`src/rtl/bram_port_arbiter.sv`:
```
// Round-robin arbiter sharing one single-port, byte-writable block RAM between
// an instruction-fetch port (m0) and a data port (m1), with per-port lock for RMW.
module bram_port_arbiter #(
  parameter int ADDR_WIDTH = 14
) (
  input  logic                  clk,
  input  logic                  rst,
  input  logic                  m0_req,
  input  logic [ADDR_WIDTH-1:0] m0_addr,
  input  logic [3:0]            m0_we,
  input  logic [31:0]           m0_wdata,
  input  logic                  m0_lock,
  output logic                  m0_gnt,
  output logic                  m0_rvalid,
  output logic [31:0]           m0_rdata,
  input  logic                  m1_req,
  input  logic [ADDR_WIDTH-1:0] m1_addr,
  input  logic [3:0]            m1_we,
  input  logic [31:0]           m1_wdata,
  input  logic                  m1_lock,
  output logic                  m1_gnt,
  output logic                  m1_rvalid,
  output logic [31:0]           m1_rdata,
  output logic [ADDR_WIDTH-1:0] ram_addra,
  output logic [31:0]           ram_dina,
  output logic [3:0]            ram_wea,
  input  logic [31:0]           ram_douta
);

  typedef enum logic [1:0] {ARB, LOCK0, LOCK1} state_t;

  state_t state_q, state_d;
  logic   last_q, last_d;
  logic   m0_rvalid_q, m0_rvalid_d;
  logic   m1_rvalid_q, m1_rvalid_d;
  logic   gnt0, gnt1;

  // A locked port is the only grantable one; in ARB the port that did not win last goes first.
  always_comb begin
    gnt0 = 1'b0;
    gnt1 = 1'b0;
    case (state_q)
      LOCK0: gnt0 = m0_req;
      LOCK1: gnt1 = m1_req;
      default: begin
        if (m0_req && m1_req) begin
          gnt0 = last_q;
          gnt1 = !last_q;
        end else begin
          gnt0 = m0_req;
          gnt1 = m1_req;
        end
      end
    endcase
  end

  always_comb begin
    state_d     = state_q;
    last_d      = last_q;
    m0_rvalid_d = gnt0 && (m0_we == 4'b0000);
    m1_rvalid_d = gnt1 && (m1_we == 4'b0000);
    if (gnt0) begin
      last_d  = 1'b0;
      state_d = m0_lock ? LOCK0 : ARB;
    end else if (gnt1) begin
      last_d  = 1'b1;
      state_d = m1_lock ? LOCK1 : ARB;
    end else if (state_q == LOCK0 && !m0_lock) begin
      state_d = ARB;
    end else if (state_q == LOCK1 && !m1_lock) begin
      state_d = ARB;
    end
  end

  always_ff @(posedge clk or posedge rst) begin
    if (rst) begin
      state_q     <= ARB;
      last_q      <= 1'b1;
      m0_rvalid_q <= 1'b0;
      m1_rvalid_q <= 1'b0;
    end else begin
      state_q     <= state_d;
      last_q      <= last_d;
      m0_rvalid_q <= m0_rvalid_d;
      m1_rvalid_q <= m1_rvalid_d;
    end
  end

  // Idle cycles park the address/data on m0 but the strobes stay low, so nothing is written.
  always_comb begin
    ram_addra = gnt1 ? m1_addr  : m0_addr;
    ram_dina  = gnt1 ? m1_wdata : m0_wdata;
    if (gnt0)
      ram_wea = m0_we;
    else if (gnt1)
      ram_wea = m1_we;
    else
      ram_wea = 4'b0000;
  end

  assign m0_gnt    = gnt0;
  assign m1_gnt    = gnt1;
  assign m0_rvalid = m0_rvalid_q;
  assign m1_rvalid = m1_rvalid_q;
  assign m0_rdata  = ram_douta;
  assign m1_rdata  = ram_douta;

endmodule

```
`config.mk`:
```
export PLATFORM = asap7
export DESIGN_NAME = bram_port_arbiter
export DESIGN_NICKNAME = d
export VERILOG_FILES = /design/src/rtl/bram_port_arbiter.sv
export SDC_FILE = /design/constraint.sdc
export NUM_CORES = 1
export LEC_CHECK = 0
export BUFFER_PORTS_ARGS = -buffer_cell BUFx4_ASAP7_75t_R
export CORE_ASPECT_RATIO = 0.5
export CORE_MARGIN = 1
export CORE_UTILIZATION = 29
export CORNER = TC
export CTS_BUF_LIST = BUFx8_ASAP7_75t_R
export CTS_CLUSTER_DIAMETER = 5
export DETAILED_ROUTE_END_ITERATION = 6
export PLACE_DENSITY = 0.8
export SYNTH_ARGS = -nofsm -noshare
export SYNTH_HDL_FRONTEND = slang
export SYNTH_SLANG_ARGS = --single-unit
```
`constraint.sdc`:
```
# times in ps, capacitances in fF
create_clock -name clk -period 220 [get_ports clk]
set_clock_uncertainty 20 [all_clocks]
set_input_delay 11 -clock clk [delete_from_list [all_inputs] [get_ports clk]]
set_output_delay 11 -clock clk [all_outputs]
set_load 0.5 [all_outputs]
```
==> flow_summary.json <==
{
  "wl_um": 870,
  "cts_buffers": 3,
  "period_needed_ps": 306,
  "grt_first_pass_wirelength_um": 1180,
  "nets": 490,
  "grt_max_degree": 44,
  "htree_num_levels": 1,
  "postPlaceCellArea_um2": 33.5,
  "die_area_um2": 110,
  "synth_top_area_frac": 0.274,
  "worst_slack_ps": -86.1,
  "p_sw_uw": 226,
  "fmax_ghz": 3.27,
  "slew_viol_final": 0,
  "crit_path_start_kind": "register",
  "syn_to_final_growth_pct": 87.8,
  "port_buffers": 159,
  "swShare": 0.333,
  "wl_m3_um": 354,
  "powerDensity_mw_per_mm2": 17600,
  "final_cells": 393,
  "drcViolationCount": 0,
  "synth.ff_latch_count": 5,
  "initial_core_util": 0.306,
  "status": "finished with violations",
  "grt_pass1_vias": 2603,
  "io_pins": 256,
  "power_frac_comb": 0.860,
  "cp-end-kind": "primary output",
  "drt_iter0_markers": 32,
  "grtUsageTotal": 0.0839,
  "worst_slew_pin_slew_ps": 65.2,
  "reg2reg_depth": 7,
  "synth.area.top_cells": "BUFx2 27%, AND3x1 21%, AO21x1 12%",
  "fin_area_um2": 38.5,
  "rsz0062_at_grt": "yes",
  "yosysWarnings": 1,
  "leakage_nw": 40.4,
  "setup_violations": 56,
  "cts.clk_slew.worst_paths_ps": 10,
  "drive_above_1_share": 0.684,
  "hold_class": "input port to async pin",
  "crit_slowest_cell": "DFFASRHQNx1",
  "ys_types": 21,
  "crit_path_max_fanout": 24,
  "dp.cells": 364,
  "syn_inst": 225,
  "crit_required_ps": 189,
  "num_vias": 2652,
  "hpwl_um": 683,
  "path_class": "register to primary output",
  "vias_per_cell": 6.75,
  "synth_top_area_cell": "BUFx2",
  "synth-seq-area-share": 0.0925,
  "failed_checks": "negative setup slack",
  "syn_avg_cell_area_um2": 0.0911,
  "sequentialPowerShare": 0.051,
  "gp_congestion": 0.578,
  "syn_area_um2": 20.5,
  "wl_m2_um": 232,
  "die_width_um": 13.9,
  "fin_crit_sh": 1.39,
  "relSlewSlack": 0.796,
  "cts_root_buffer": "BUFx8",
  "diodes": 0,
  "timing.setup.tns_ps": -4245,
  "cp_common_cell": "BUFx6f",
  "nFillCells": 311,
  "p_int_uw": 452,
  "tritoncts": "done",
  "die_h_um": 7.95,
  "clk_latency_ps": 41,
  "design.core.area_um2": 67.1,
  "hold_viol_final": 0,
  "clock-sinks": 5,
  "rows": 21,
  "drv_cap": 0,
  "slowest_delay_ps": 70,
  "wl_per_cell_um": 2.21,
  "cts_buffer_depth": 2,
  "pwr-share-clk": 0.089,
  "peakVddDrop_v": 0.00573,
  "grt_overflow": 0,
  "path_cells": "BUFx3 > MAJx2 > BUFx6f > AND3x1 > AO21x2 > BUFx6f",
  "detail-route-antenna-nets": 0,
  "drt-pass1-iter-count": 2,
  "arrival_ps": 275,
  "dr_wl_m4_um": 96,
  "worst_hold_slack_ps": 0.470
}
power by group through the flow:
stage	clock, mW	sequential, mW	combinational (mW)
5_1_grt	0.0631	0.0351	0.604
4_1_cts	0.0605	0.0347	0.523
2_1_floorplan	0	0.0365	0.267
3_3_place_gp	0	0.0348	0.456
3_5_place_dp	0	0.0351	0.461
6_report	0.0604	0.0348	0.583
state kept, by name (all words and copies together), names as in the netlist:
| register | flops |
|---|---|
| last_q | 1 |
| m1_rvalid | 1 |
| state_q | 2 |
| m0_rvalid | 1 |
layout make-up:
type / count / area [µm²] / area share
clock inverter: 1 / 0.0437 / 0.00114
tap: 42 / 1.22 / 0.0318
sequential: 5 / 1.90 / 0.0492
clock buffer: 3 / 0.525 / 0.0136
tie: 5 / 0.219 / 0.00568
inverter: 11 / 0.612 / 0.0159
multi-input combinational: 126 / 12.0 / 0.312
timing repair buffer: 200 / 22.0 / 0.571
logic make-up after synthesis:
| logic type | after synthesis | synth area share |
|---|---|---|
| buf+inv | 93 | 0.334 |
| compound gates | 57 | 0.270 |
| simple gates | 68 | 0.295 |
| fa+ha+maj | 1 | 0.00640 |
| other cells | 1 | 0.00213 |
| flops | 5 | 0.0925 |
synth_stat cells:
master / count
INVx2: 2
NOR2x1: 2
BUFx2: 77
OR3x1: 3
AOI21x1: 1
OR4x1: 3
AND3x1: 49
AO21x2: 20
INVx1: 9
DFFASRHQNx1: 5
AO32x1: 4
BUFx6f: 5
AND4x1: 2
AO21x1: 28
OA21x2: 1
MAJx2: 1
NAND2x1: 4
AND2x2: 4
OR5x1: 1
OA211x2: 3
TIEHIx1: 1
per-layer routing:
metal,GRT usage,vias up,share of wire
M7,0,-,0
M6,0.0122,0,0.011
M5,0.0769,27,0.20
M4,0.0339,203,0.11
M3,0.158,257,0.41
M2,0.144,1204,0.27
M1,-,961,-
worst paths after layout:
path | slack, ps | start | end
max in group asynchronous | 149 | rst | last_q
min in group clk | 0.8 | m1_we[3] | m1_rvalid
worst max-delay path | -86 | state_q[0] | ram_dina[5]
worst min-delay path | 0.5 | rst | state_q[0]
worst min register to register | 71 | last_q | last_q
worst max register to register | -42 | last_q | m1_rvalid
stage by stage:
stage | power (mW) | util | setup WS [ps]
after CTS | 0.618 | 0.548 | -84.0
after global routing | 0.702 | 0.574 | -91.8
final | 0.679 | 0.574 | -86.1
after detailed placement | 0.496 | 0.499 | -40.7
after global placement | 0.491 | 0.499 | -38.7
after floorplan | 0.303 | - | -21.5
timing repair:
item,CTS,global route
hold endpoints to repair,7,0
hold buffers,11,0
setup buffers,3,7
endpoints found under the setup margin,56,56
resized for setup,77,24
pin swaps,19,21
cloned,0,4
worst max-delay path: cells and delay by family (launching register included):
kind,cells,cell delay (ps)
AOI/OAI and AO/OA,1,27
adders and majority gates,1,35
DFF,1,70
buffers and inverters,3,72
and+or+nand+nor,1,23
cell usage in the layout, fill, tap and decap left out, types with 2 or more instances in the layout:
cell | synthesis | final
AO21x1 | 28 | 28
BUFx4f | 0 | 32
BUFx3 | 0 | 15
OR3x1 | 3 | 3
AND2x4 | 0 | 2
DFFASRHQNx1 | 5 | 5
BUFx8 | 0 | 3
NAND2x1 | 4 | 2
BUFx4 | 0 | 107
TIEHIx1 | 1 | 5
AO21x2 | 20 | 20
OR4x1 | 3 | 3
BUFx2 | 77 | 11
OA211x2 | 3 | 3
AND2x2 | 4 | 2
NAND2x2 | 0 | 2
AO32x1 | 4 | 4
AND3x1 | 49 | 49
AND4x1 | 2 | 2
INVx1 | 9 | 7
BUFx6f | 5 | 34
INVx2 | 2 | 3
Note: power is estimated with default switching activity, not from simulation.
